**src/rtl/bitwise_logic_unit_pkg.sv**
```systemverilog
// Shared types for the bitwise logic unit: operation codes and burst state.
// Imported by the operation core and the top level.
package logic_unit_pkg;

   typedef enum logic [2:0] {
      OP_AND    = 3'd0,
      OP_OR     = 3'd1,
      OP_XOR    = 3'd2,
      OP_NAND   = 3'd3,
      OP_NOR    = 3'd4,
      OP_XNOR   = 3'd5,
      OP_NOT_X  = 3'd6,
      OP_PASS_X = 3'd7
   } op_e;

   typedef enum logic {
      ST_IDLE  = 1'b0,
      ST_ACCUM = 1'b1
   } state_e;

endpackage

```
**src/rtl/bitwise_logic_unit_op.sv**
```systemverilog
// Combinational bitwise operation core shared by first and continuation beats.
// Unary operations act on operand a, which always carries the incoming X beat.
module bitwise_op
   import logic_unit_pkg::*;
#(
   parameter int WIDTH = 8
) (
   input  op_e              op,
   input  logic [WIDTH-1:0] a,
   input  logic [WIDTH-1:0] b,
   output logic [WIDTH-1:0] y
);

   always_comb begin
      y = '0;
      case (op)
         OP_AND:    y = a & b;
         OP_OR:     y = a | b;
         OP_XOR:    y = a ^ b;
         OP_NAND:   y = ~(a & b);
         OP_NOR:    y = ~(a | b);
         OP_XNOR:   y = ~(a ^ b);
         OP_NOT_X:  y = ~a;
         OP_PASS_X: y = a;
         default:   y = '0;
      endcase
   end

endmodule

```
**src/rtl/bitwise_logic_unit.sv**
```systemverilog
// Registered bitwise logic unit with valid/ready handshake and multi-beat
// accumulate (reduction) bursts.
//
// state    | meaning
// ---------+------------------------------------------------------------
// ST_IDLE  | next accepted beat is a first beat (operates on X and Y)
// ST_ACCUM | burst open; beats fold X into acc with the latched OP
//
// The output register (out_valid/OUT/ZERO/BEAT_CNT) is independent of the
// burst state, so a burst may start while the previous result drains.
module bitwise_logic_unit
   import logic_unit_pkg::*;
#(
   parameter int WIDTH = 8,
   parameter int CNT_W = 4
) (
   input  logic             clk,
   input  logic             rst_n,
   input  logic             in_valid,
   output logic             in_ready,
   input  logic [WIDTH-1:0] X,
   input  logic [WIDTH-1:0] Y,
   input  logic [2:0]       OP,
   input  logic             ACC,
   input  logic             LAST,
   output logic             out_valid,
   input  logic             out_ready,
   output logic [WIDTH-1:0] OUT,
   output logic             ZERO,
   output logic [CNT_W-1:0] BEAT_CNT
);

   localparam logic [CNT_W-1:0] CNT_MAX = '1;
   localparam logic [CNT_W-1:0] CNT_ONE = CNT_W'(1);

   state_e           state_q, state_d;
   op_e              op_q, op_d;
   logic [WIDTH-1:0] acc_q, acc_d;
   logic [CNT_W-1:0] cnt_q, cnt_d;
   logic [WIDTH-1:0] out_q, out_d;
   logic             zero_q, zero_d;
   logic [CNT_W-1:0] beat_cnt_q, beat_cnt_d;
   logic             out_valid_q, out_valid_d;

   logic             in_burst;
   logic             accept;
   logic             finish;
   op_e              op_sel;
   logic [WIDTH-1:0] opnd_b;
   logic [WIDTH-1:0] op_y;
   logic [CNT_W-1:0] cnt_next;

   assign in_ready = !out_valid_q || out_ready;
   assign accept   = in_valid && in_ready;
   assign in_burst = (state_q == ST_ACCUM);

   // X always drives operand a so unary ops see X on every beat; binary ops
   // are symmetric, so (acc, X) and (X, acc) give the same result.
   assign op_sel = in_burst ? op_q : op_e'(OP);
   assign opnd_b = in_burst ? acc_q : Y;

   bitwise_op #(
      .WIDTH (WIDTH)
   ) u_op (
      .op (op_sel),
      .a  (X),
      .b  (opnd_b),
      .y  (op_y)
   );

   assign cnt_next = !in_burst ? CNT_ONE :
                     (cnt_q == CNT_MAX) ? cnt_q : cnt_q + CNT_ONE;

   assign finish = accept && (in_burst ? LAST : (!ACC || LAST));

   always_comb begin
      state_d     = state_q;
      op_d        = op_q;
      acc_d       = acc_q;
      cnt_d       = cnt_q;
      out_d       = out_q;
      zero_d      = zero_q;
      beat_cnt_d  = beat_cnt_q;
      out_valid_d = out_valid_q;

      if (accept) begin
         acc_d   = op_y;
         cnt_d   = cnt_next;
         state_d = finish ? ST_IDLE : ST_ACCUM;
         if (!in_burst) begin
            op_d = op_e'(OP);
         end
      end

      if (finish) begin
         out_d       = op_y;
         zero_d      = (op_y == '0);
         beat_cnt_d  = cnt_next;
         out_valid_d = 1'b1;
      end else if (out_ready) begin
         out_valid_d = 1'b0;
      end
   end

   always_ff @(posedge clk or negedge rst_n) begin
      if (!rst_n) begin
         state_q     <= ST_IDLE;
         op_q        <= OP_AND;
         acc_q       <= '0;
         cnt_q       <= '0;
         out_q       <= '0;
         zero_q      <= 1'b0;
         beat_cnt_q  <= '0;
         out_valid_q <= 1'b0;
      end else begin
         state_q     <= state_d;
         op_q        <= op_d;
         acc_q       <= acc_d;
         cnt_q       <= cnt_d;
         out_q       <= out_d;
         zero_q      <= zero_d;
         beat_cnt_q  <= beat_cnt_d;
         out_valid_q <= out_valid_d;
      end
   end

   assign out_valid = out_valid_q;
   assign OUT       = out_q;
   assign ZERO      = zero_q;
   assign BEAT_CNT  = beat_cnt_q;

endmodule

```
**config.mk**
```make
export PLATFORM = ihp-sg13g2
export DESIGN_NAME = bitwise_logic_unit
export DESIGN_NICKNAME = d
export VERILOG_FILES = /design/src/rtl/bitwise_logic_unit_pkg.sv /design/src/rtl/bitwise_logic_unit_op.sv /design/src/rtl/bitwise_logic_unit.sv
export SDC_FILE = /design/constraint.sdc
export NUM_CORES = 1
export LEC_CHECK = 0
export BUFFER_PORTS_ARGS = -buffer_cell sg13g2_buf_4
export CORE_UTILIZATION = 63
export CTS_BUF_LIST = sg13g2_buf_8
export DETAILED_ROUTE_END_ITERATION = 12
export GPL_ROUTABILITY_DRIVEN = 0
export GPL_TIMING_DRIVEN = 0
export PLACE_DENSITY = 0.89
export REMOVE_ABC_BUFFERS = 1
export SLEW_MARGIN = 20
export SYNTH_ARGS = -nofsm -noshare
export SYNTH_HDL_FRONTEND = slang
export SYNTH_HIERARCHICAL = 1
export SYNTH_SLANG_ARGS = --single-unit
export TNS_END_PERCENT = 5
```
**constraint.sdc**
```tcl
create_clock -name clk -period 2.5 [get_ports clk]
set_input_delay 0.25 -clock clk [delete_from_list [all_inputs] [get_ports clk]]
set_output_delay 0.25 -clock clk [all_outputs]
set_load 0.1 [all_outputs]
```
* Word level (Yosys, flattened, before mapping)
Cells that the tools add are included.
** Word-level totals
- Bits in registers :: 30
- Input port bits :: 25
- Output and inout port bits :: 15
** Cells by class
- Add/sub/neg operators :: 1
- Equal/unequal tests :: 8
- Mux-type cells :: 9
- Bitwise operators :: 7
- Reduce and logical (&&, ||, !) cells :: 9
** Operators with widths (number)
- $pmux W8 S8 :: 1
- $not A8 Y8 :: 4
- $eq A3 B3 Y1 const B :: 4
- $and A8 B8 Y8 :: 1
- $logic_not A8 Y1 :: 1
- $mux W4 :: 2
- $mux W8 :: 1
- $or A8 B8 Y8 :: 1
- $xor A8 B8 Y8 :: 1
- $eq A3 B2 Y1 const B :: 2
- $add A4 B1 Y4 const B :: 1
- $eq A4 B4 Y1 const B :: 1
- $mux W1 :: 4
- $eq A3 B1 Y1 const B :: 1
- $logic_not A3 Y1 :: 1
- $mux W3 :: 1
- $logic_and A1 B1 Y1 :: 2
- $logic_not A1 Y1 :: 2
- $logic_or A1 B1 Y1 :: 2
- $reduce_bool A2 Y1 :: 1

* Longest topological paths before layout
Gate-level depths: netlist of run 1.
- Word-level depth :: 5
- Depth in mapped cells :: 10
- Depth with buffers taken out :: 7

* By module
The synthesis of run 1 kept the hierarchy.
** By module, submodules not included
- bitwise_logic_unit :: times used 1, cells each 106, area each 2502.0 sq um, seq. area each 1469.7 sq um
- bitwise_op :: times used 1, cells each 97, area each 1188.4 sq um, seq. area each 0.0 sq um

* Worst setup path after synthesis of run 1
OpenSTA, ideal clock, no wires.
- Kind :: reg2reg
- Start :: register out_valid_q, in the netlist out_valid
- End :: register beat_cnt_q[1], in the netlist BEAT_CNT[1]
- Setup time :: 0.126 ns
- Arrival time :: 1.604 ns
- Required time :: 2.374 ns
- Setup slack :: 0.770 ns
- Cell stages (with the launch flop) :: 7
- Path buffers :: 2
- Cell sequence :: dfrbpq_1 -> nand2b_2 -> and2_1 -> buf_8 -> o21ai_1 -> buf_8 -> mux2_1
** On the way
- Cells in the longest elaborated chain, start to end :: 4
** Ends and longest elaborated chain
- start, declared :: line bitwise_logic_unit.sv:43 : logic out_valid_q, out_valid_d;
- start signal, assigned :: line bitwise_logic_unit.sv:123 : out_valid_q <= out_valid_d;
- $logic_not A1 Y1 :: line bitwise_logic_unit.sv:53 : assign in_ready = !out_valid_q || out_ready;
- $logic_or A1 B1 Y1 :: line bitwise_logic_unit.sv:53
- net in_ready :: line bitwise_logic_unit.sv:20 : output logic in_ready,
- $logic_and A1 B1 Y1 :: line bitwise_logic_unit.sv:54 : assign accept = in_valid && in_ready;
- $logic_and A1 B1 Y1 :: line bitwise_logic_unit.sv:74 : assign finish = accept && (in_burst ? LAST : (!ACC || LAST));
- end signal, assigned :: line bitwise_logic_unit.sv:122 : beat_cnt_q <= beat_cnt_d;
- end, declared :: line bitwise_logic_unit.sv:42 : logic [CNT_W-1:0] beat_cnt_q, beat_cnt_d;
The timed path passes the listed nets, and every way through them passes these cells.
A chain may end at the register's enable or synchronous reset.

* Worst setup path after layout of run 1
- Start :: register state_q, in the netlist in_burst
- End :: register zero_q, in the netlist ZERO
** On the way
- Elaborated cells between the ends (all ways) :: 20
- Classes of those cells :: eq/ne (7); mux (4); bitwise (6); reduce/logical (3)
** RTL lines
- start, declared :: line bitwise_logic_unit.sv:36 : state_e state_q, state_d;
- start signal, assigned :: line bitwise_logic_unit.sv:116 : state_q <= state_d;
- $mux W3 (*)
- net op_sel[0] :: line bitwise_logic_unit.sv:48 : op_e op_sel;
- $eq A3 B3 Y1 (tied with other cells) :: line bitwise_logic_unit_op.sv:16 : case (op)
- $pmux W8 S8 (*) :: line bitwise_logic_unit_op.sv:16
- net op_y[0] :: line bitwise_logic_unit.sv:50 : logic [WIDTH-1:0] op_y;
- $logic_not A8 Y1 (*) :: line bitwise_logic_unit.sv:97 : zero_d = (op_y == '0);
- end signal, assigned :: line bitwise_logic_unit.sv:121 : zero_q <= zero_d;
- end, declared :: line bitwise_logic_unit.sv:41 : logic zero_q, zero_d;
Mark *: on every way through the listed nets, which the timed path passes. The rest lies on a longest branch.

==> results of run 1 <==
-- power by group through the flow --
stage               logic, W  clock network (W)  registers (W)
finish               0.00114           0.000404        0.00102
global route         0.00122           0.000432        0.00104
CTS                  0.00113           0.000408        0.00103
detailed placement   0.00112                  0        0.00103
global placement     0.00103                  0        0.00102
floorplan           0.000496                  0        0.00132
-- cell families (layout without fill, tap and decap cells) --
logic type	after synthesis	count (layout)	share of synthesized area
AND/OR/NAND/NOR	71	71	0.198
AO/OA/AOI/OAI	41	41	0.122
multiplexers	36	36	0.177
flip-flops	30	30	0.398
buffers and inverters	17	79	0.0733
XOR/XNOR	8	8	0.0315
-- area by class of cell --
type                       instances  share of cell area
sequential                        30               0.333
clock inverter                     2             0.00247
inverter                           5             0.00617
clock buffer                       9              0.0481
timing repair buffer              63               0.169
multi-input combinational        156               0.442
-- cells in the mapped netlist (all sizes together) --
| cell | count | area share |
|---|---|---|
| and2 | 4 | 0.0098 |
| buf | 12 | 0.066 |
| a21oi | 10 | 0.025 |
| nor2b | 8 | 0.021 |
| mux2 | 36 | 0.18 |
| a22oi | 1 | 0.0029 |
| nand2 | 5 | 0.0098 |
| nand3 | 6 | 0.015 |
| and3 | 7 | 0.024 |
| nor3 | 1 | 0.0025 |
| nor4 | 9 | 0.027 |
| o21ai | 13 | 0.032 |
| nand3b | 16 | 0.055 |
| a21o | 9 | 0.031 |
| nand2b | 4 | 0.011 |
| dfrbpq | 30 | 0.40 |
| a221oi | 8 | 0.031 |
| nand4 | 1 | 0.0029 |
| nor2 | 10 | 0.021 |
| inv | 5 | 0.0074 |
| xor2 | 8 | 0.031 |
-- state kept, by name, indices dropped and copies added, names as in the netlist --
register   count
OUT            8
acc_q          8
BEAT_CNT       4
cnt_q          4
op_q           3
ZERO           1
in_burst       1
out_valid      1
-- per-stage QoR --
stage,utilization,setup WS [ns],cells,hold WS (ns)
2_1_floorplan,-,0.484,191,0.291
3_3_place_gp,0.737,0.297,230,0.288
3_5_place_dp,0.769,0.190,254,0.292
4_1_cts,0.810,0.140,265,0.266
5_1_grt,0.810,0.0871,265,0.269
6_report,0.810,0.267,265,0.274
-- per-layer routing --
metal   track usage  wire length [um]  up-vias
Metal5            0                 0        -
Metal3        0.123              3100      150
Metal2        0.277              3970      838
Metal4       0.0112              1020        0
Metal1            -                 -      896
-- critical path, cell delays in order, from the launching register on --
cell	delay, ns
dfrbpq_1	0.24
buf_2	0.18
buf_2	0.18
mux2_1	0.18
buf_1	0.10
buf_1	0.16
buf_1	0.17
nor4_1	0.19
a221oi_1	0.07
and3_1	0.15
nor4_1	0.25
and2_1	0.15
mux2_1	0.09
-- worst paths after layout --
| check | start | endpoint | slack [ns] | depth (start not counted) |
|---|---|---|---|---|
| min reg2reg | BEAT_CNT[3]$_DFFE_PN0P_ | BEAT_CNT[3]$_DFFE_PN0P_ | 0.30 | 2 |
| max in group asynchronous | rst_n | cnt_q[3]$_DFFE_PN0P_ | 1.52 | 4 |
| min | LAST | BEAT_CNT[2]$_DFFE_PN0P_ | 0.27 | 3 |
| max reg2reg | in_burst$_DFFE_PN0P_ | ZERO$_DFFE_PN0P_ | 0.27 | 12 |
| min in group asynchronous | rst_n | op_q[2]$_DFFE_PN0P_ | 0.40 | 2 |
| max | in_burst$_DFFE_PN0P_ | ZERO$_DFFE_PN0P_ | 0.27 | 12 |
-- repair_timing --
item	4_1_cts	5_1_grt
setup endpoints to repair	0	1
resized for setup	0	2
setup buffers	0	0
==> results.toml, run 1 <==
[synthesis]
synth_area_um2 = 3690
syn_inst = 203
ys_seq_elements = 30
syn_avg_cell_area_um2 = 18.2
ys_seq_area_frac = 0.398
yosysUniqueCellTypes = 28
yosysWarnings = 4

[critical_path]
crit_path_end_kind = "register"
path_max_fanout = 8
cp-start-kind = "register"
cp.required_ns = 2.55
worstPathArrival_ns = 2.28
path_class = "reg2reg"

[place]
port_buffers = 39
dpl.hpwl_um = 6190
place_area_um2 = 4190

[job]
drv_cap = 0

[power]
switching_power_w = 0.000934
p_sw_frac = 0.364
intPower_w = 0.00163
leakage_nw = 98.5
combPwrFrac = 0.443
vdd_drop_max_mv = 5.28
seqPwrFrac = 0.399
power.density_nw_per_um2 = 581
clkPwrFrac = 0.157
power.total_w = 0.00257

[routing]
ant_nets = 0
drc_errors = 0
dr.pass1.iters = 4
first_iter_violations = 285
wl_per_cell_um = 30.5
vias_per_cell = 7.11
vias = 1884
drt_wl_total_um = 8080

[sta]
tightest_slew_ns = 0.268
fmax_mhz = 448
period_minus_slack_ns = 2.23
rsz0062_at_grt = "no"
drv_fanout = 0
hold_viol_final = 0
clock_skew_ns = 0.00229
maxSlewViolCount = 0
tns_ns = 0
setup_viol = 0
final.period_utilization = 0.893
relSlewSlack = 0.893

[floorplan]
num_rows = 19
die_width_um = 112
ioPinCount = 40
fp.dieH_um = 112
nWellTaps = 0
core-area_um2 = 5450
dieArea_um2 = 12400
start_util = 0.678

[final_layout]
final_common_cell = "buf_4"
design_area_um2 = 4410
final_cell_mix = "39 x buf_4, 36 x mux2_1, 30 x dfrbpq_1"
drive_above_1_share = 0.200
multiInputGateArea_um2 = 1950
area_delta_synth_final_pct = 19.6
fin_nets = 290
diodes = 0
fill_cells = 226
register_area_um2 = 1470

[outcome]
status = "finished clean"

[clock_tree]
cts_tree = "built"
cts_root_buffer = "buf_8"
clk_pin_slew_ns = 0.02
cts_buffers = 9
clk_latency_ns = 0.17
cts_hold_buf = 0
clock-sinks = 30
htreeDepth = 3
clockBufferDepth = 2

[grt]
grt-ovfl-total = 0
grt_max_degree = 9
grt_pass1_wl_um = 13000
grt_pass1_vias = 1843
track_usage = 0.0973
antenna_found_initial = 0

[worst_hold_path]
hp-class = "in2reg"
No activity file was read; power rests on OpenSTA's default activity.
==> run 2: changes to the inputs <==
--- a/config.mk
+++ b/config.mk
@@ -10,7 +10,7 @@
 export CTS_BUF_LIST = sg13g2_buf_8
 export DETAILED_ROUTE_END_ITERATION = 12
 export GPL_ROUTABILITY_DRIVEN = 0
-export GPL_TIMING_DRIVEN = 0
+export GPL_TIMING_DRIVEN = 1
 export PLACE_DENSITY = 0.89
 export REMOVE_ABC_BUFFERS = 1
 export SLEW_MARGIN = 20
==> run 2 against run 1 <==
Effect of this change:
- clock-buffer cell count unchanged
- via count is 4.9% lower
- fmax is 27% higher
- total power fell by 0.83%
- sequential cell count unchanged
- final cell count decreased by 1.9%
- global-route usage is 1.1 points lower
- register-to-register slack better by 0.47 ns
- critical endpoint unchanged
- largest cell class unchanged
==> results.toml, run 2 (synthesis gave the netlist of run 1 again) <==
[power]
seqPwrFrac = 0.401
p_sw_frac = 0.361
power.density_nw_per_um2 = 582
vdd_drop_max_mv = 5.70
power.total_w = 0.00254
intPower_w = 0.00163
combPwrFrac = 0.439
leakage_nw = 107
switching_power_w = 0.000918
clkPwrFrac = 0.160

[final_layout]
drive_above_1_share = 0.196
area_delta_synth_final_pct = 18.5
final_util = 0.803
fin_nets = 285
final_cell_mix = "39 x buf_4, 36 x mux2_1, 30 x dfrbpq_1"
diodes = 0
final_common_cell = "buf_4"

[clock_tree]
ctsResizeCount = 0
clock-sinks = 30
postCtsSetupBuffers = 0
clk_pin_slew_ns = 0.03
clk_latency_ns = 0.17
cts_hold_buf = 0
clockBufferDepth = 2
htreeDepth = 3
cts_tree = "built"
cts_buffers = 9
cts_root_buffer = "buf_8"

[grt]
grt_max_degree = 9
grt_pass1_wl_um = 11800
track_usage = 0.0862
antenna_found_initial = 0
grt_pass1_vias = 1783
grt-ovfl-total = 0

[routing]
metal3_length_um = 2990
wl_per_cell_um = 27.9
drc_errors = 0
first_iter_violations = 210
wl_metal2_um = 3790
vias = 1792
vias_per_cell = 6.89
dr.pass1.iters = 4
dr_wl_metal4_um = 464
ant_nets = 0
drt_wl_total_um = 7250

[critical_path]
crit_path_end_kind = "register"
path_class = "reg2reg"
cp-start-kind = "register"
path_max_fanout = 8
cp.required_ns = 2.55
worstPathArrival_ns = 1.81

[floorplan]
dieArea_um2 = 12400
fp.dieH_um = 112
ioPinCount = 40
core-area_um2 = 5450
nWellTaps = 0
start_util = 0.678
num_rows = 19
die_width_um = 112

[sta]
maxSlewViolCount = 0
period_minus_slack_ns = 1.76
relSlewSlack = 0.806
fmax_mhz = 568
final.period_utilization = 0.704
tightest_slew_ns = 0.485
rsz0062_at_grt = "no"
drv_fanout = 0
tns_ns = 0
setup_viol = 0
clock_skew_ns = 0.00402
hold_viol_final = 0

[job]
drv_cap = 0

[worst_hold_path]
hp-class = "in2reg"

[place]
port_buffers = 39
dpl.hpwl_um = 5600

[outcome]
status = "finished clean"
-- run 2: cell types whose count changed in the layout (fill, tap and decap cells not counted), sizes merged --
cell  previous run  this run
buf             72        67
-- run 2: path summary, 6_finish.rpt --
path                                              start  cells after the start  slack, ns                       to
worst max register to register     in_burst$_DFFE_PN0P_                      9       0.74         ZERO$_DFFE_PN0P_
worst min register to register  BEAT_CNT[2]$_DFFE_PN0P_                      2       0.32  BEAT_CNT[2]$_DFFE_PN0P_
max in group asynchronous                         rst_n                      3       1.68       OUT[6]$_DFFE_PN0P_
worst max-delay path               in_burst$_DFFE_PN0P_                      9       0.74         ZERO$_DFFE_PN0P_
min in group asynchronous                         rst_n                      1       0.28  BEAT_CNT[0]$_DFFE_PN0P_
worst min-delay path                               LAST                      3       0.27  BEAT_CNT[2]$_DFFE_PN0P_
-- run 2: power by group through the flow --
stage,Combinational (W),Clock (W),Sequential (W)
after floorplan,0.000496,0,0.00132
after global placement,0.00107,0,0.00101
after detailed placement,0.00110,0,0.00103
after CTS,0.00111,0.000412,0.00102
after global routing,0.00119,0.000434,0.00104
final,0.00112,0.000408,0.00102
-- run 2: worst max-delay path, stage by stage, from the launching register on --
cell	delay, ns
dfrbpq_1	0.22
mux2_1	0.27
buf_1	0.16
buf_1	0.16
nor4_1	0.21
a221oi_1	0.09
and3_1	0.15
nor4_1	0.17
and2_1	0.12
mux2_1	0.09
-- run 2: final cells by class --
class | instances | area (um2)
inverters | 5 | 27.2
clock inverters | 2 | 10.9
repair buffers | 58 | 704
clock buffers | 9 | 212
multi-input cells | 156 | 1950
flip-flops and latches | 30 | 1470
fillers | 199 | 1070
-- run 2: metrics by stage --
stage               cells  instance area (um2)  setup slack (ns)  hold slack (ns)
finish                260                 4370             0.739            0.271
floorplan             191                 3450             0.484            0.291
global placement      249                 4150             0.808            0.286
CTS                   260                 4370             0.751            0.264
global route          260                 4370             0.623            0.263
detailed placement    249                 4150             0.735            0.299
-- run 2: metal layers --
layer,share of wire,track usage,up-vias
Metal3,0.41,0.126,91
Metal5,0,0,-
Metal2,0.52,0.230,817
Metal1,-,-,884
Metal4,0.064,0.00271,0
==> run 3: changes to the inputs <==
--- a/config.mk
+++ b/config.mk
@@ -6,12 +6,12 @@
 export NUM_CORES = 1
 export LEC_CHECK = 0
 export BUFFER_PORTS_ARGS = -buffer_cell sg13g2_buf_4
-export CORE_UTILIZATION = 63
+export CORE_UTILIZATION = 58
 export CTS_BUF_LIST = sg13g2_buf_8
 export DETAILED_ROUTE_END_ITERATION = 12
 export GPL_ROUTABILITY_DRIVEN = 0
 export GPL_TIMING_DRIVEN = 1
-export PLACE_DENSITY = 0.89
+export PLACE_DENSITY = 0.83
 export REMOVE_ABC_BUFFERS = 1
 export SLEW_MARGIN = 20
 export SYNTH_ARGS = -nofsm -noshare
==> constraint.sdc (replaced) <==
create_clock -name clk -period 1.84 [get_ports clk]
set_input_delay 0.184 -clock clk [delete_from_list [all_inputs] [get_ports clk]]
set_output_delay 0.184 -clock clk [all_outputs]
set_load 0.1 [all_outputs]
==> run 3 against run 2 <==
Effect of this change:
- die area is 5.9% higher
- register-to-register slack worse by 0.58 ns
- final cell count up 2.7%
- sequential share of layout area decreased by 0.45 points
- critical path depth unchanged
- first-iteration DRC count is 18% lower
- clock skew shrank 0.00058 ns
- non-clock buffer count grew 7
- total power grew 37%
- sequential power up 36%
- combinational power grew 37%
- critical path type unchanged
- critical endpoint unchanged
- largest cell class unchanged
==> results.toml, run 3 (synthesis gave the netlist of run 1 again) <==
[routing]
dr.pass1.iters = 4
drc_errors = 0
vias = 1733
drt_wl_total_um = 7050
first_iter_violations = 173
dr_wl_metal4_um = 261
metal3_length_um = 2920
vias_per_cell = 6.49
wl_metal2_um = 3870
wl_per_cell_um = 26.4
ant_nets = 0

[power]
intPower_w = 0.00222
clkPwrFrac = 0.158
combPwrFrac = 0.441
p_sw_frac = 0.360
seqPwrFrac = 0.401
power.density_nw_per_um2 = 784
leakage_nw = 130
switching_power_w = 0.00125
vdd_drop_max_mv = 4.41

[sta]
relSlewSlack = 0.908
clock_skew_ns = 0.00343
final.period_utilization = 0.914
worst_slack_ns = 0.159
fmax_mhz = 595
rsz0062_at_grt = "no"
period_minus_slack_ns = 1.68
tightest_slew_ns = 0.230
maxSlewViolCount = 0
hold_viol_final = 0
drv_fanout = 0
setup_viol = 0

[final_layout]
final_util = 0.741
fill_cells = 272
stdcell_count = 267
area_delta_synth_final_pct = 20.2
final_cell_mix = "40 x buf_4, 36 x mux2_1, 30 x dfrbpq_1"
fin_nets = 292
multiInputGateArea_um2 = 1950
design_area_um2 = 4430
final_common_cell = "buf_4"
drive_above_1_share = 0.199
diodes = 0
register_area_um2 = 1470

[grt]
grt-ovfl-total = 0
track_usage = 0.0779
grt_pass1_wl_um = 11200
grt_max_degree = 9
grt_pass1_vias = 1754
antenna_found_initial = 0

[clock_tree]
cts_buffers = 9
cts_root_buffer = "buf_8"
htreeDepth = 3
postCtsSetupBuffers = 0
cts_tree = "built"
cts_hold_buf = 0
ctsResizeCount = 0
clk_latency_ns = 0.17
clockBufferDepth = 2
clk_pin_slew_ns = 0.03
clock-sinks = 30

[critical_path]
crit_path_max_incr_delay_ns = 0.25
path_max_fanout = 8
critPathBufInv = 2
crit_chain = "mux2_1 -> buf_1 -> buf_1 -> nor3_1 -> a21o_1 -> a221oi_1 -> nor4_1 -> and2_1 -> mux2_1"
cp_top_family = "simple AND/OR/NAND/NOR gates"
worstPathArrival_ns = 1.73
crit_path_end_kind = "register"
path_class = "reg2reg"
cp-start-kind = "register"
slowest_stage = "mux2_1"
cp.required_ns = 1.89

[place]
place_area_um2 = 4210
post-place-cells = 256
dpl.hpwl_um = 5370
post-place-ws_ns = 0.239
port_buffers = 39

[floorplan]
start_util = 0.616
num_rows = 20
die_width_um = 115
ioPinCount = 40
core-area_um2 = 5990
nWellTaps = 0
fp.dieH_um = 115
dieArea_um2 = 13200

[job]
drv_cap = 0

[worst_hold_path]
hp-class = "in2async"

[outcome]
status = "finished clean"
==> run 3: changes by cell type in the layout (fill, tap and decap cells not counted), sizes merged <==
cell / change
buf: +7
==> run 3: final cells by class <==
type / count / area share
Sequential cell: 30 / 0.331
Clock buffer: 9 / 0.0479
Clock inverter: 2 / 0.00245
Inverter: 5 / 0.00614
Multi-Input combinational cell: 156 / 0.440
Timing Repair Buffer: 65 / 0.172
==> run 3: power by group through the flow <==
stage | sequential (W) | combinational (W) | clock (W)
floorplan | 0.00180 | 0.000675 | 0
global placement | 0.00139 | 0.00150 | 0
detailed placement | 0.00140 | 0.00152 | 0
CTS | 0.00140 | 0.00154 | 0.000554
global route | 0.00142 | 0.00164 | 0.000585
finish | 0.00139 | 0.00153 | 0.000548
==> run 3: worst register-to-register path, stage delays in order, from the launching register on <==
cell	delay, ns
dfrbpq_1	0.24
mux2_1	0.25
buf_1	0.12
buf_1	0.14
nor3_1	0.15
a21o_1	0.12
a221oi_1	0.12
nor4_1	0.21
and2_1	0.13
mux2_1	0.09
==> run 3: path summary, 6_finish.rpt <==
path	slack, ns	to	from	depth (start not counted)
worst max-delay path	0.16	ZERO$_DFFE_PN0P_	in_burst$_DFFE_PN0P_	9
worst min-delay path	0.22	acc_q[3]$_DFFE_PN0P_	rst_n	1
worst max register to register	0.16	ZERO$_DFFE_PN0P_	in_burst$_DFFE_PN0P_	9
worst min register to register	0.32	BEAT_CNT[2]$_DFFE_PN0P_	BEAT_CNT[2]$_DFFE_PN0P_	2
max in group asynchronous	1.19	acc_q[1]$_DFFE_PN0P_	rst_n	3
min in group clk	0.22	BEAT_CNT[2]$_DFFE_PN0P_	LAST	3
==> run 3: routing by layer <==
layer   GRT usage  part of all wire
Metal5          0                 0
Metal2      0.206              0.55
Metal3      0.116              0.41
Metal4          0             0.037
==> run 3: through the flow <==
step	power [W]	hold WS, ns	TNS [ns]
CTS	0.00349	0.212	0
global placement	0.00289	0.296	0
floorplan	0.00247	0.281	-2.08
detailed placement	0.00292	0.302	0
finish	0.00347	0.216	0
global route	0.00364	0.208	0
